**src/rtl/can_tx_scheduler.sv**
```systemverilog
// CAN transmit scheduler: NMBOX mailboxes, lowest-ID arbitration, start/busy
// handshake with the transmitter core, completion and start-timeout reporting.
module can_tx_scheduler #(
   parameter int NMBOX    = 4,
   parameter int START_TO = 16
) (
   input  logic                     HCLK,
   input  logic                     HRESET,
   input  logic                     ld_valid,
   input  logic [$clog2(NMBOX)-1:0] ld_idx,
   input  logic [28:0]              ld_id,
   input  logic [63:0]              ld_data,
   input  logic [31:0]              ld_cmd,
   input  logic [NMBOX-1:0]         abort,
   input  logic                     busy,
   output logic                     startXmit,
   output logic [63:0]              xmitdata,
   output logic [7:0]               quantaDiv,
   output logic [5:0]               propQuanta,
   output logic [5:0]               seg1Quanta,
   output logic [3:0]               datalen,
   output logic                     format,
   output logic [1:0]               frameType,
   output logic [28:0]              id,
   output logic [NMBOX-1:0]         pending,
   output logic                     done,
   output logic                     to_err,
   output logic [$clog2(NMBOX)-1:0] cur_idx,
   output logic                     ld_err,
   output logic                     sched_busy
);

   localparam int IW = $clog2(NMBOX);
   localparam int CW = $clog2(START_TO + 1);

   typedef enum logic [2:0] {
      S_IDLE,
      S_SELECT,
      S_START,
      S_WAIT_BUSY,
      S_WAIT_DONE
   } state_t;

   state_t           r_state;
   logic [28:0]      r_mb_id   [NMBOX];
   logic [63:0]      r_mb_data [NMBOX];
   logic [31:0]      r_mb_cmd  [NMBOX];
   logic [CW-1:0]    r_cnt;

   logic [CW-1:0]    w_cnt_inc;
   logic [IW-1:0]    w_win_idx;
   logic [28:0]      w_win_id;
   logic             w_win_found;
   logic [31:0]      w_win_cmd;
   logic [IW-1:0]    w_lock_idx;
   logic             w_lock_act;
   logic             w_ld_ok;
   logic [NMBOX-1:0] w_lock_oh;
   logic [NMBOX-1:0] w_ld_oh;
   logic [NMBOX-1:0] w_cur_oh;
   logic [NMBOX-1:0] w_pend_base;

   // Arbitration: pending mailbox with the smallest ID, lowest index on a tie
   always_comb begin
      w_win_idx   = '0;
      w_win_id    = '1;
      w_win_found = 1'b0;
      for (int unsigned i = 0; i < NMBOX; i++) begin
         if (pending[i] && (!w_win_found || (r_mb_id[i] < w_win_id))) begin
            w_win_found = 1'b1;
            w_win_id    = r_mb_id[i];
            w_win_idx   = IW'(i);
         end
      end
   end

   assign w_win_cmd  = r_mb_cmd[w_win_idx];

   // In SELECT cur_idx still names the previous frame, so the mailbox being
   // copied out this cycle (the arbitration winner) is the one locked.
   assign w_lock_act = (r_state != S_IDLE);
   assign w_lock_idx = (r_state == S_SELECT) ? w_win_idx : cur_idx;
   assign w_lock_oh  = w_lock_act ? (NMBOX'(1) << w_lock_idx) : '0;

   assign w_ld_ok    = ld_valid && (32'(ld_idx) < NMBOX) &&
                       !(w_lock_act && (ld_idx == w_lock_idx));
   assign w_ld_oh    = w_ld_ok ? (NMBOX'(1) << ld_idx) : '0;

   // Abort drops unlocked mailboxes; a same-cycle load overrides the abort
   assign w_pend_base = (pending & ~(abort & ~w_lock_oh)) | w_ld_oh;
   assign w_cur_oh    = NMBOX'(1) << cur_idx;
   assign w_cnt_inc   = r_cnt + 1'b1;
   assign sched_busy  = w_lock_act;

   // Mailbox storage, written by accepted loads only
   always_ff @(posedge HCLK or posedge HRESET) begin
      if (HRESET) begin
         for (int unsigned i = 0; i < NMBOX; i++) begin
            r_mb_id[i]   <= '0;
            r_mb_data[i] <= '0;
            r_mb_cmd[i]  <= '0;
         end
      end else if (w_ld_ok) begin
         r_mb_id[ld_idx]   <= ld_id;
         r_mb_data[ld_idx] <= ld_data;
         r_mb_cmd[ld_idx]  <= ld_cmd;
      end
   end

   // Scheduler FSM with registered handshake, status and frame-field outputs
   always_ff @(posedge HCLK or posedge HRESET) begin
      if (HRESET) begin
         r_state    <= S_IDLE;
         r_cnt      <= '0;
         pending    <= '0;
         startXmit  <= 1'b0;
         done       <= 1'b0;
         to_err     <= 1'b0;
         ld_err     <= 1'b0;
         cur_idx    <= '0;
         xmitdata   <= '0;
         quantaDiv  <= '0;
         propQuanta <= '0;
         seg1Quanta <= '0;
         datalen    <= '0;
         format     <= 1'b0;
         frameType  <= '0;
         id         <= '0;
      end else begin
         pending   <= w_pend_base;
         startXmit <= 1'b0;
         done      <= 1'b0;
         to_err    <= 1'b0;
         ld_err    <= ld_valid && !w_ld_ok;
         case (r_state)
            S_IDLE: begin
               if (|pending) r_state <= S_SELECT;
            end
            S_SELECT: begin
               // everything may have been aborted on the way into SELECT
               if (w_win_found) begin
                  cur_idx    <= w_win_idx;
                  id         <= r_mb_id[w_win_idx];
                  xmitdata   <= r_mb_data[w_win_idx];
                  quantaDiv  <= w_win_cmd[31:24];
                  propQuanta <= w_win_cmd[23:18];
                  seg1Quanta <= w_win_cmd[17:12];
                  datalen    <= w_win_cmd[11:8];
                  format     <= w_win_cmd[7];
                  frameType  <= w_win_cmd[6:5];
                  startXmit  <= 1'b1;
                  r_state    <= S_START;
               end else begin
                  r_state    <= S_IDLE;
               end
            end
            S_START: begin
               r_cnt   <= '0;
               r_state <= S_WAIT_BUSY;
            end
            S_WAIT_BUSY: begin
               if (busy) begin
                  r_state <= S_WAIT_DONE;
               end else begin
                  r_cnt <= w_cnt_inc;
                  if (w_cnt_inc == CW'(START_TO)) begin
                     to_err  <= 1'b1;
                     pending <= w_pend_base & ~w_cur_oh;
                     r_state <= S_IDLE;
                  end
               end
            end
            S_WAIT_DONE: begin
               if (!busy) begin
                  done    <= 1'b1;
                  pending <= w_pend_base & ~w_cur_oh;
                  r_state <= S_IDLE;
               end
            end
            default: r_state <= S_IDLE;
         endcase
      end
   end

endmodule

```
**config.mk**
```make
export PLATFORM = asap7
export DESIGN_NAME = can_tx_scheduler
export DESIGN_NICKNAME = d
export VERILOG_FILES = /design/src/rtl/can_tx_scheduler.sv
export SDC_FILE = /design/constraint.sdc
export NUM_CORES = 1
export LEC_CHECK = 0
export BUFFER_PORTS_ARGS = -buffer_cell BUFx4_ASAP7_75t_R
export CAP_MARGIN = 20
export CORE_MARGIN = 1
export CORE_UTILIZATION = 36
export CORNER = WC
export DETAILED_ROUTE_END_ITERATION = 8
export GPL_TIMING_DRIVEN = 0
export PLACE_DENSITY = 0.66
export SLEW_MARGIN = 15
export SYNTH_ARGS = -nofsm -noshare
export SYNTH_HDL_FRONTEND = slang
export SYNTH_SLANG_ARGS = --single-unit
```
**constraint.sdc**
```tcl
# times in ps, capacitances in fF
create_clock -name HCLK -period 8760 [get_ports HCLK]
set_input_delay 2190 -clock HCLK [delete_from_list [all_inputs] [get_ports HCLK]]
set_output_delay 2190 -clock HCLK [all_outputs]
set_load 1 [all_outputs]
```
# After elaboration in Yosys (flattened, before gate mapping)
# Index checks and enable logic that the tools add are counted.
dict set report word_totals {
  regBits 638
  inputBits 135
  output_inout_bits 131
}
dict set report classes {
  n_addsub 1
  magnitude_cmp 6
  eq_ne 10
  n_shift 3
  mux 50
  bitwise 9
  n_reduce_logical 22
}
# op count
set ops {}
lappend ops {{$bwmux W256} 1}
lappend ops {{$mux W64} 3}
lappend ops {{$mux W29} 6}
lappend ops {{$bmux W64 S2} 1}
lappend ops {{$bwmux W128} 1}
lappend ops {{$demux W64 S2} 1}
lappend ops {{$bwmux W116} 1}
lappend ops {{$mux W32} 3}
lappend ops {{$lt A29 B29 Y1} 3}
lappend ops {{$bmux W32 S2} 1}
lappend ops {{$demux W32 S2} 1}
lappend ops {{$bmux W29 S2} 1}
lappend ops {{$demux W29 S2} 1}
lappend ops {{$mux W4} 5}
lappend ops {{$pmux W3 S5} 1}
lappend ops {{$and A4 B4 Y4} 3}
lappend ops {{$mux W1} 12}
lappend ops {{$mux W3} 4}
lappend ops {{$not A4 Y4} 3}
lappend ops {{$shl A1 B2 Y4 const A} 3}
lappend ops {{$pmux W5 S2} 1}
lappend ops {{$mux W2} 4}
lappend ops {{$pmux W4 S2} 1}
lappend ops {{$logic_and A1 B1 Y1} 7}
lappend ops {{other kinds (21)} 33}

# Longest topological paths before layout
# Gate-level depths: netlist (run 1).
dict set report depth {
  word_depth 25
  depth_mapped 31
}

# Worst setup path after synthesis (run 1)
# Ideal clock, no wire load.
dict set report synth_path {
  path_type {input -> register}
  start {in ld_valid}
  end {reg r_mb_id[18] (netlist bit)}
  setup_time_ps 34.1
  t_arrival_ps 2469.0
  t_required_ps 8725.9
  slack_ps 6256.9
  stages 8
  n_path_buf 3
  cell_sequence {AND3x1 -> INVx1 -> AO221x1 -> BUFx2 -> BUFx2 -> BUFx3 -> NAND2x1 -> OA21x2}
}
dict set report synth_between {
  elab_chain_cells 1
}
# element line_no
set synth_lines {}
lappend synth_lines {{start, declared} 9} ;# input logic ld_valid,
lappend synth_lines {{$logic_and A1 B1 Y1} 85} ;# assign w_ld_ok = ld_valid && (32'(ld_idx) < NMBOX) &&
lappend synth_lines {{end signal, assigned by index} 104} ;# r_mb_id[ld_idx] <= ld_id;
lappend synth_lines {{end, declared} 45} ;# logic [28:0] r_mb_id [NMBOX];
# No other way between the ends.
# A chain may end at the register's enable or synchronous reset.

# Final worst setup path (run 1)
dict set report layout_path {
  start {reg pending[0]}
  end {out pending[0]}
}
# element line_no
set layout_rtl {}
lappend layout_rtl {{start, declared} 25} ;# output logic [NMBOX-1:0] pending,
lappend layout_rtl {{start signal, assigned} 130} ;# pending <= w_pend_base;
lappend layout_rtl {{start signal, assigned} 168} ;# pending <= w_pend_base & ~w_cur_oh;
lappend layout_rtl {{start signal, assigned} 176} ;# pending <= w_pend_base & ~w_cur_oh;
# No word-level cell between the ends.

==> results.yml, run 1 <==
placed_design:
  dpl.hpwl_mm: 10.9
  routabilityCongestion: 0.607
  placement.cell_area_um2: 593
  numPlacedInstances: 4976
  placement.io_buffers: 260
timing:
  final_hold_viol_count: 0
  worst_slew_pin_slew_ps: 192
  slew-limit-headroom_pct: 40.1
  rsz0062_at_grt: "false"
  finalCritPeriodShare_pct: 31.4
  timing.final.crit_period_ps: 2747
  minimum_hold_slack_ps: 83.4
  final-setup-viol-count: 0
  max_freq_mhz: 364
  final.setup.tns_ps: 0
  finalClockSkew_ps: 18.7
  timing.final.max_slew_violations: 0
logic_synthesis:
  synth-warning-count: 1
  yosys_register_bits: 618
  synth_cell_type_count: 46
  synth.cell_area_um2: 522
  netlist_instances: 3725
  yosysSeqAreaShare_pct: 44.9
  asyncSetResetFlopFracSynth_pct: 100
  postSynthAreaPerCell_um2: 0.140
  synthFlopType: "DFFASRHQNx1_ASAP7_75t_R"
global_routing:
  m3_usage_pct: 22.0
  grt_pass1_wl_mm: 21.1
  grt.m2_usage_pct: 24.3
  grtUsagem4_pct: 3.19
  grt_util_all_layers_pct: 10.7
  pin_count_of_the_biggest_net_entering_global_routing: 34
  overall_overflow_remaining_after_global_route: 0
  first_global_vias: 34300
  grt_most_used_layer: "M2"
setup_path:
  worstPathRequired_ps: 6570
  critical-path-slowest-cell: "DFFASRHQNx1_ASAP7_75t_R"
  timing.critical_path.slowest_cell_delay_ps: 138
  crit-reg2reg-launch: "pending[0]"
  reg2reg_slack_ps: 6845
  worstReg2RegEnd: "seg1Quanta[1]"
  r2r_cells: 29
  crit_path_start_kind: "flip-flop"
  worst_path_bufs_invs: 4
  critPathTopFamily: "buffers and inverters"
  timing.critical_path.arrival_ps: 557
  setup.worst_path.end_class: "primary output"
  max_fo_critical_path: 10
  timing_worst_setup_path_type: "flip-flop to primary output"
  critical_path.cell_chain: "INVx2 -> BUFx2 -> BUFx3 -> BUFx4"
layout:
  n_fill_cell: 7248
  finish.cell_count_without_fillers: 5047
  antenna_diode_count: 0
  layout.cell_area.non_filler_um2: 609
  design.final.nets: 4802
  area_growth_syn_to_layout_pct: 16.8
  final_layout_size_suffix_gt1_share_pct: 35.7
clock_network:
  cts-hold-fix-buffers: 0
  cts.htree.levels: 2
  cts_inserted_buffers: 40
  cts_setup_buffers: 0
  cts_resized: 0
  clock_tree_sinks: 618
  clock-root-buffer: "BUFx8_ASAP7_75t_R"
  worst_skew_pair.late_latency_ps: 148
  cts.path.max_buffers: 3
  cts_tree: "built"
  clkTransAtPathRegs_ps: 23
drt:
  vias: 39400
  detail_route.iter0.violations: 885
  drt-wirelength-per-cell_um: 2.93
  drt.antenna.violating_nets: 0
  wirelength_mm: 14.8
  detail_route.first_pass.iterations: 4
  drcViolationCount: 0
  vias_per_cell: 7.80
die:
  die_footprint_mm2: 0.00160
  num_io_pins: 266
  core_area_mm2: 0.00144
  die_h_um: 40.1
  start_util_pct: 36.3
  floorplan.rows: 140
  die_width_um: 40.1
pwr:
  vdd.ir_drop.worst_mv: 0.384
  p_per_area_mw_per_mm2: 732
  total_leakage_power_nw: 5940
job:
  drv.max_cap_violation_count: 0
worst_hold_path:
  hold-path-cell-count: 1
  min_path_type: "flip-flop to flip-flop"
  worst_min_delay_path_endpoint: "xmitdata[63]"
  hold_path_startpoint: "xmitdata[63]"
status:
  outcome: "finished clean"
-- state kept, by name (all words and copies together), names as in the netlist, 2 cells and up --
signal      cells
r_mb_data     256
r_cnt           5
quantaDiv       8
xmitdata       64
pending         4
seg1Quanta      6
r_mb_cmd      108
r_mb_id       116
id             29
frameType       2
propQuanta      6
datalen         4
r_state         3
cur_idx         2
-- logic make-up after synthesis --
| kind of cell | share of synthesized area, % |
|---|---|
| XOR/XNOR | 0.774 |
| buffers and inverters | 9.69 |
| adder cells (fa/ha/maj) | 0.428 |
| AND/OR/NAND/NOR | 16.3 |
| other | 0.00839 |
| flip-flops | 44.9 |
| AO/OA/AOI/OAI | 27.8 |
-- worst register-to-register path: cells and delay by family, from the launching register on --
family,cells,stage delay (ps)
flip-flops,1,134
buffers and inverters,8,587
AND/OR/NAND/NOR,8,491
AO/OA/AOI/OAI,13,664
-- cells in the final DEF, fill, tap and decap left out, types with 39 or more instances in the layout --
| cell | instances |
|---|---|
| BUFx16f_ASAP7_75t_R | 58 |
| AO221x1_ASAP7_75t_R | 97 |
| AO21x1_ASAP7_75t_R | 158 |
| TIEHIx1_ASAP7_75t_R | 618 |
| AND3x1_ASAP7_75t_R | 96 |
| INVx1_ASAP7_75t_R | 606 |
| BUFx3_ASAP7_75t_R | 54 |
| AND2x2_ASAP7_75t_R | 150 |
| OA21x2_ASAP7_75t_R | 631 |
| OR3x1_ASAP7_75t_R | 376 |
| AO211x2_ASAP7_75t_R | 125 |
| BUFx4_ASAP7_75t_R | 260 |
| NAND2x1_ASAP7_75t_R | 241 |
| DFFASRHQNx1_ASAP7_75t_R | 618 |
| AOI22x1_ASAP7_75t_R | 39 |
| AO32x1_ASAP7_75t_R | 51 |
| BUFx2_ASAP7_75t_R | 262 |
-- power breakdown --
group	leakage [nW]	total, mW	internal [mW]	switching [mW]
clock	339	0.0535	0.0282	0.0249
combinational	3980	0.257	0.122	0.131
sequential	1620	0.136	0.116	0.0183
-- final cells by class --
class	instances	area (um^2)	area share (%)
buffer	314	23.9	3.93
clock buffer	56	14.7	2.41
clock inverter	15	1.91	0.314
inverter	608	26.7	4.37
multi-input combinational	2184	237	38.9
sequential	618	234	38.5
tap	351	10.2	1.68
tie	618	27.0	4.44
timing repair buffer	283	33.8	5.55
-- synthesized netlist by cell type (all sizes together) (7+ instances only) --
| cell type | number | area, um^2 |
|---|---|---|
| DFFASRHQN | 618 | 234 |
| AOI21 | 19 | 2.22 |
| AND2 | 150 | 13.1 |
| AOI22 | 39 | 5.69 |
| AO32 | 51 | 5.95 |
| AO21 | 158 | 13.8 |
| AND3 | 98 | 8.70 |
| OA21 | 631 | 64.4 |
| OR4 | 20 | 2.04 |
| NAND2 | 242 | 21.2 |
| XNOR2 | 18 | 2.92 |
| OR3 | 376 | 32.9 |
| AO221 | 97 | 14.1 |
| OR2 | 21 | 1.84 |
| NOR2 | 20 | 1.75 |
| XOR2 | 7 | 1.12 |
| AND4 | 8 | 0.816 |
| AO22 | 11 | 1.44 |
| OA211 | 19 | 2.22 |
| MAJ | 17 | 2.23 |
| OAI21 | 12 | 1.40 |
| INV | 608 | 26.6 |
| BUF | 314 | 23.9 |
| AO211 | 125 | 29.2 |
-- how the worst max path moves through the flow --
stage | endpoint | cells after the start | from | slack (ps)
after floorplan | cur_idx[0] | 1 | HRESET | 3527
after global placement | quantaDiv[1] | 2 | HRESET | 2521
after detailed placement | r_mb_id[20] | 8 | ld_idx[0] | 6131
after CTS | pending[0] | 4 | pending[0] | 6020
after global routing | pending[0] | 4 | pending[0] | 6002
final | pending[0] | 4 | pending[0] | 6013
-- metrics by stage --
| stage | total power, mW | setup WS (ps) | utilization, % |
|---|---|---|---|
| floorplan | 0.340 | 3527 | - |
| global placement | 0.394 | 2521 | 40.7 |
| detailed placement | 0.392 | 6131 | 41.2 |
| CTS | 0.445 | 6020 | 42.4 |
| global route | 0.461 | 6002 | 42.4 |
| finish | 0.446 | 6013 | 42.4 |
-- routing by layer --
layer	part of all wire, %	routed length (um)	up-vias
M5	4.0	595	8
M6	0.054	8	0
M2	35	5170	22500
M7	0	0	-
M3	49	7190	2698
M4	12	1820	300
M1	-	-	13800
Note: power is estimated with default switching activity, not from simulation.
==> inputs of run 2 (changes only) <==
- clock period: 8760 -> 2800 ps (I/O delays scaled with it)
==> results.yml, run 2 (synthesized netlist as in run 1, its figures left out) <==
worst_hold_path:
  hold-path-cell-count: 1
  worst_min_delay_path_endpoint: "quantaDiv[7]"
  min_path_type: "flip-flop to flip-flop"
  hold_path_startpoint: "quantaDiv[7]"
placed_design:
  dpl.hpwl_mm: 10.8
  placement.cell_area_um2: 591
  routabilityCongestion: 0.611
  detailedPlace.worstSlack_ps: 950
  placement.io_buffers: 260
  numPlacedInstances: 4969
global_routing:
  overall_overflow_remaining_after_global_route: 0
  grt.m2_usage_pct: 24.1
  grt_util_all_layers_pct: 10.7
  m3_usage_pct: 21.7
  pin_count_of_the_biggest_net_entering_global_routing: 50
  grt_pass1_wl_mm: 21.2
  grtUsagem4_pct: 3.75
  grt_most_used_layer: "M2"
  first_global_vias: 34200
layout:
  max_flop_register: "r_mb_data"
  seq_area_um2: 234
  final_core_util_pct: 42.2
  finish.cell_count_without_fillers: 5035
  area_of_combinational_cells_with_multiple_inputs_um2: 237
  mostFrequentLayoutCells: "631 x OA21x2_ASAP7_75t_R, 618 x DFFASRHQNx1_ASAP7_75t_R, 618 x TIEHIx1_ASAP7_75t_R"
  final_layout_size_suffix_gt1_share_pct: 35.5
  n_fill_cell: 7105
  design.final.nets: 4793
  layout.cell_area.non_filler_um2: 607
  largest_reg_flops: 256
  registers_with_the_highest_flip_flop_counts: "r_mb_data (256), r_mb_id (116), r_mb_cmd (108)"
  antenna_diode_count: 0
  area_growth_syn_to_layout_pct: 16.3
  mostFrequentLayoutCell: "OA21x2_ASAP7_75t_R"
clock_network:
  clock_tree_sinks: 618
  cts_setup_buffers: 0
  cts_tree: "built"
  cts.path.max_buffers: 3
  clock-root-buffer: "BUFx8_ASAP7_75t_R"
  clkTransAtPathRegs_ps: 24
  cts_inserted_buffers: 38
  worst_skew_pair.late_latency_ps: 144
  cts_resized: 0
  cts.htree.levels: 2
  cts-hold-fix-buffers: 0
pwr:
  p_per_area_mw_per_mm2: 2270
  vdd.ir_drop.worst_mv: 0.970
  total_leakage_power_nw: 5890
  report.power.total_mw: 1.38
drt:
  detailroute.wirelength.m4_mm: 1.91
  m2_length_mm: 5.12
  drt-wirelength-per-cell_um: 2.93
  drcViolationCount: 0
  detail_route.first_pass.iterations: 4
  m3_length_mm: 7.14
  vias_per_cell: 7.77
  wirelength_mm: 14.8
  drt.antenna.violating_nets: 0
  detail_route.iter0.violations: 869
  vias: 39100
timing:
  finalCritPeriodShare_pct: 67.2
  slew-limit-headroom_pct: 41.8
  final_hold_viol_count: 0
  max_freq_mhz: 531
  timing.final.max_slew_violations: 0
  worst_slew_pin_slew_ps: 186
  finalClockSkew_ps: 15.3
  timing.final.crit_period_ps: 1883
  rsz0062_at_grt: "false"
  final.setup.tns_ps: 0
  final-setup-viol-count: 0
  final_critical_path_setup_slack_ps: 917
  minimum_hold_slack_ps: 83.2
die:
  die_width_um: 40.1
  start_util_pct: 36.3
  num_io_pins: 266
  floorplan.rows: 140
  die_footprint_mm2: 0.00160
  core_area_mm2: 0.00144
  die_h_um: 40.1
setup_path:
  setup.worst_path.end_class: "flip-flop"
  crit-reg2reg-launch: "pending[0]"
  timing.critical_path.arrival_ps: 1987
  r2r_cells: 29
  max_fo_critical_path: 10
  cpMostUsedCell: "BUFx2_ASAP7_75t_R"
  worstPathRequired_ps: 2905
  critPathTopFamily: "compound AO/OA/AOI/OAI gates"
  worstReg2RegEnd: "seg1Quanta[1]"
  timing_worst_setup_path_type: "flip-flop to flip-flop"
  timing.critical_path.slowest_cell_delay_ps: 132
  critical-path-slowest-cell: "DFFASRHQNx1_ASAP7_75t_R"
  worst_path_bufs_invs: 8
  crit_path_start_kind: "flip-flop"
  reg2reg_slack_ps: 917
status:
  outcome: "finished clean"
job:
  drv.max_cap_violation_count: 0
[run 2: area by class of cell]
cell class,instances,share of cell area (%)
buffer,314,3.95
clock buffer,54,2.33
clock inverter,12,0.178
inverter,608,4.40
multi-input combinational,2184,39.0
sequential,618,38.6
tap,351,1.69
tie,618,4.46
timing repair buffer,276,5.36
[run 2: report_power, final]
part           switching (mW)  internal (mW)
registers              0.0571          0.362
logic                   0.412          0.380
clock network          0.0761         0.0842
total                   0.546          0.826
[run 2: worst max path at each step]
stage | startpoint | to | slack, ps | cells after the start
global placement | HRESET | seg1Quanta[3] | -16 | 2
floorplan | HRESET | cur_idx[0] | 591 | 1
detailed placement | pending[0] | xmitdata[50] | 950 | 29
global route | pending[0] | xmitdata[50] | 880 | 29
CTS | pending[0] | seg1Quanta[1] | 940 | 29
finish | pending[0] | seg1Quanta[1] | 917 | 29
[run 2: worst reg2reg max path, delay by kind of cell, from the launching register on]
kind                   cells  stage delay, ps
AND/OR/NAND/NOR            8             478
AO/OA/AOI/OAI             13             669
buffers and inverters      8             567
flip-flops                 1             132
[run 2: per-layer routing]
layer  share of wire [%]  vias up
M5                   4.1        8
M4                    13      318
M3                    48     2746
M7                     0        -
M6                 0.020        0
M1                     -    13800
M2                    35    22200
==> inputs of run 3 (changes only) <==
- ABC_AREA: unset -> 1
- clock period: 2800 -> 1940 ps (I/O delays scaled with it)
==> results.yml, run 3 <==
status:
  outcome: "finished clean"
logic_synthesis:
  yosysSeqAreaShare_pct: 33.8
  synth-warning-count: 1
  most_frequently_used_cell_type_in_the_post_synthesis_netlist: "INVx1_ASAP7_75t_R"
  synth_simple_gate_area_share_pct: 29.9
  synth_adder_area_share_pct: 0
  synth_largest_type_area_fraction_pct: 33.8
  synth.cell_area_um2: 693
  synthFlopType: "DFFASRHQNx1_ASAP7_75t_R"
  synth.top_cells.by_area: "DFFASRHQNx1_ASAP7_75t_R 34%, OAI21x1_ASAP7_75t_R 11%, NAND3x1_ASAP7_75t_R 9.2%"
  synth_cell_type_count: 38
  synth_top_area_cell: "DFFASRHQNx1_ASAP7_75t_R"
  postSynthAreaPerCell_um2: 0.141
  asyncSetResetFlopFracSynth_pct: 100
  synth_compound_gate_area_share_pct: 23.9
  netlist_instances: 4925
  dominant_combinational_cell_family_by_area_after_synthesis: "simple AND/OR/NAND/NOR gates"
  yosys_register_bits: 618
  synthXorXnorAreaFrac_pct: 0.442
  synth_common_cells: "741 x INVx1_ASAP7_75t_R, 647 x OAI21x1_ASAP7_75t_R, 630 x NAND2x1_ASAP7_75t_R"
setup_path:
  crit_path_start_kind: "flip-flop"
  worstPathRequired_ps: 2022
  worstReg2RegEnd: "r_mb_id[78]"
  setup.worst_path.end_class: "flip-flop"
  r2r_cells: 43
  timing_worst_setup_path_type: "flip-flop to flip-flop"
  timing.critical_path.arrival_ps: 1947
  reg2reg_slack_ps: 76
  max_fo_critical_path: 10
  critical-path-slowest-cell: "AOI21x1_ASAP7_75t_R"
  timing.critical_path.slowest_cell_delay_ps: 101
  crit-reg2reg-launch: "pending[0]"
layout:
  final_layout_size_suffix_gt1_share_pct: 19.1
  max_flop_register: "r_mb_data"
  mostFrequentLayoutCell: "INVx1_ASAP7_75t_R"
  seq_area_um2: 234
  registers_with_the_highest_flip_flop_counts: "r_mb_data (256), r_mb_id (116), r_mb_cmd (108)"
  n_fill_cell: 9250
  antenna_diode_count: 0
  final_core_util_pct: 40.3
  largest_reg_flops: 256
  design.final.nets: 5867
  area_growth_syn_to_layout_pct: 11.4
  area_of_combinational_cells_with_multiple_inputs_um2: 376
  mostFrequentLayoutCells: "740 x INVx1_ASAP7_75t_R, 647 x OAI21x1_ASAP7_75t_R, 630 x NAND2x1_ASAP7_75t_R"
timing:
  timing.final.max_slew_violations: 0
  worst_slew_pin_slew_ps: 219
  rsz0062_at_grt: "false"
  slew-limit-headroom_pct: 31.6
  minimum_hold_slack_ps: 83.1
  max_freq_mhz: 536
  final_hold_viol_count: 0
  finalCritPeriodShare_pct: 96.1
  final-setup-viol-count: 0
  finalClockSkew_ps: 16.3
  timing.final.crit_period_ps: 1864
placed_design:
  routabilityCongestion: 0.605
  placement.io_buffers: 138
  dpl.hpwl_mm: 14.4
clock_network:
  cts.htree.levels: 2
  cts_tree: "built"
  clock_tree_sinks: 618
  clkTransAtPathRegs_ps: 23
  cts-hold-fix-buffers: 0
  cts.path.max_buffers: 3
  cts_setup_buffers: 0
  cts_inserted_buffers: 40
  worst_skew_pair.late_latency_ps: 126
  clock-root-buffer: "BUFx16f_ASAP7_75t_R"
  cts_resized: 0
pwr:
  vdd.ir_drop.worst_mv: 1.04
  report.power.total_mw: 2.26
  total_leakage_power_nw: 6640
  p_per_area_mw_per_mm2: 2920
worst_hold_path:
  worst_min_delay_path_endpoint: "seg1Quanta[3]"
  hold-path-cell-count: 1
  min_path_type: "flip-flop to flip-flop"
  hold_path_startpoint: "seg1Quanta[3]"
global_routing:
  overall_overflow_remaining_after_global_route: 0
  pin_count_of_the_biggest_net_entering_global_routing: 78
  grt_pass1_wl_mm: 27.2
  grt_util_all_layers_pct: 10.7
  first_global_vias: 42200
die:
  die_h_um: 45.9
  num_io_pins: 266
  die_footprint_mm2: 0.00211
  core_area_mm2: 0.00192
  start_util_pct: 36.1
  floorplan.rows: 162
  die_width_um: 45.9
drt:
  detail_route.first_pass.iterations: 5
  drt.antenna.violating_nets: 0
  drt-wirelength-per-cell_um: 3.08
  vias_per_cell: 7.70
  drcViolationCount: 0
  vias: 47500
  m2_length_mm: 6.84
  detail_route.iter0.violations: 903
  detailroute.wirelength.m4_mm: 2.13
  routed.top_layer: "M6"
  m3_length_mm: 9.39
  wirelength_mm: 19.0
job:
  drv.max_cap_violation_count: 0
==> run 3: changes by cell type in the layout (fill, tap and decap cells not counted), sizes merged, moves of 270 or more <==
cell / change
OA21: -527
NAND2: +426
NOR2: +270
OR3: -371
NAND3: +568
OAI21: +635
==> run 3: worst max path at each step <==
stage / end / start / slack (ps) / depth (start not counted)
2_1_floorplan: cur_idx[0] / HRESET / 457 / 1
4_1_cts: r_mb_cmd[6] / pending[0] / 98 / 43
3_5_place_dp: r_mb_id[100] / pending[0] / 117 / 43
3_3_place_gp: r_mb_id[8] / HRESET / -81 / 2
5_1_grt: r_mb_id[78] / pending[0] / 15 / 43
6_report: r_mb_id[78] / pending[0] / 76 / 43
==> run 3: cells by family (layout without fill, tap and decap cells) <==
group                     Yosys count  in the layout
and+or+nand+nor                  1582           1582
AOI/OAI and AO/OA                1463           1463
buffers and inverters            1242           1462
other                               1            618
DFF                               618            618
xor gates and xnor gates           19             19
==> run 3: layout make-up <==
| type | count | share of cell area (%) |
|---|---|---|
| Sequential cell | 618 | 30.3 |
| Tie cell | 618 | 3.50 |
| Clock inverter | 15 | 0.277 |
| Clock buffer | 57 | 2.56 |
| Multi-Input combinational cell | 3064 | 48.7 |
| Timing Repair Buffer | 148 | 2.39 |
| Inverter | 743 | 4.23 |
| Buffer | 499 | 6.51 |
| Tap cell | 406 | 1.53 |
==> run 3: routing by layer <==
layer	track usage, %	up-vias
M7	0	-
M6	0	0
M5	2.43	10
M4	3.20	323
M3	21.9	3003
M2	24.6	27500
M1	-	16700
==> run 3: through the flow <==
stage          std cells  TNS (ps)  area [um^2]  worst slack (ps)
2_1_floorplan       5542         0          720               457
3_3_place_gp        6086    -12897          746             -80.8
3_5_place_dp        6096         0          751               117
4_1_cts             6168         0          773              98.1
5_1_grt             6168         0          773              14.6
6_report            6168         0          773              75.8
==> run 3: worst max-delay path, delay by kind of cell, from the launching register on <==
kind                   cells  cell delay (ps)
AND/OR/NAND/NOR           19              617
AO/OA/AOI/OAI             14              552
buffers and inverters      9              455
flip-flops                 1               93
XOR/XNOR                   1               53
==> run 3: report_power, final <==
| part | total, mW | leakage [nW] | switching [mW] | internal [mW] |
|---|---|---|---|---|
| combinational | 1.34 | 4740 | 0.820 | 0.516 |
| clock | 0.301 | 466 | 0.118 | 0.183 |
| sequential | 0.614 | 1430 | 0.106 | 0.507 |
| total | 2.26 | 6640 | 1.04 | 1.21 |
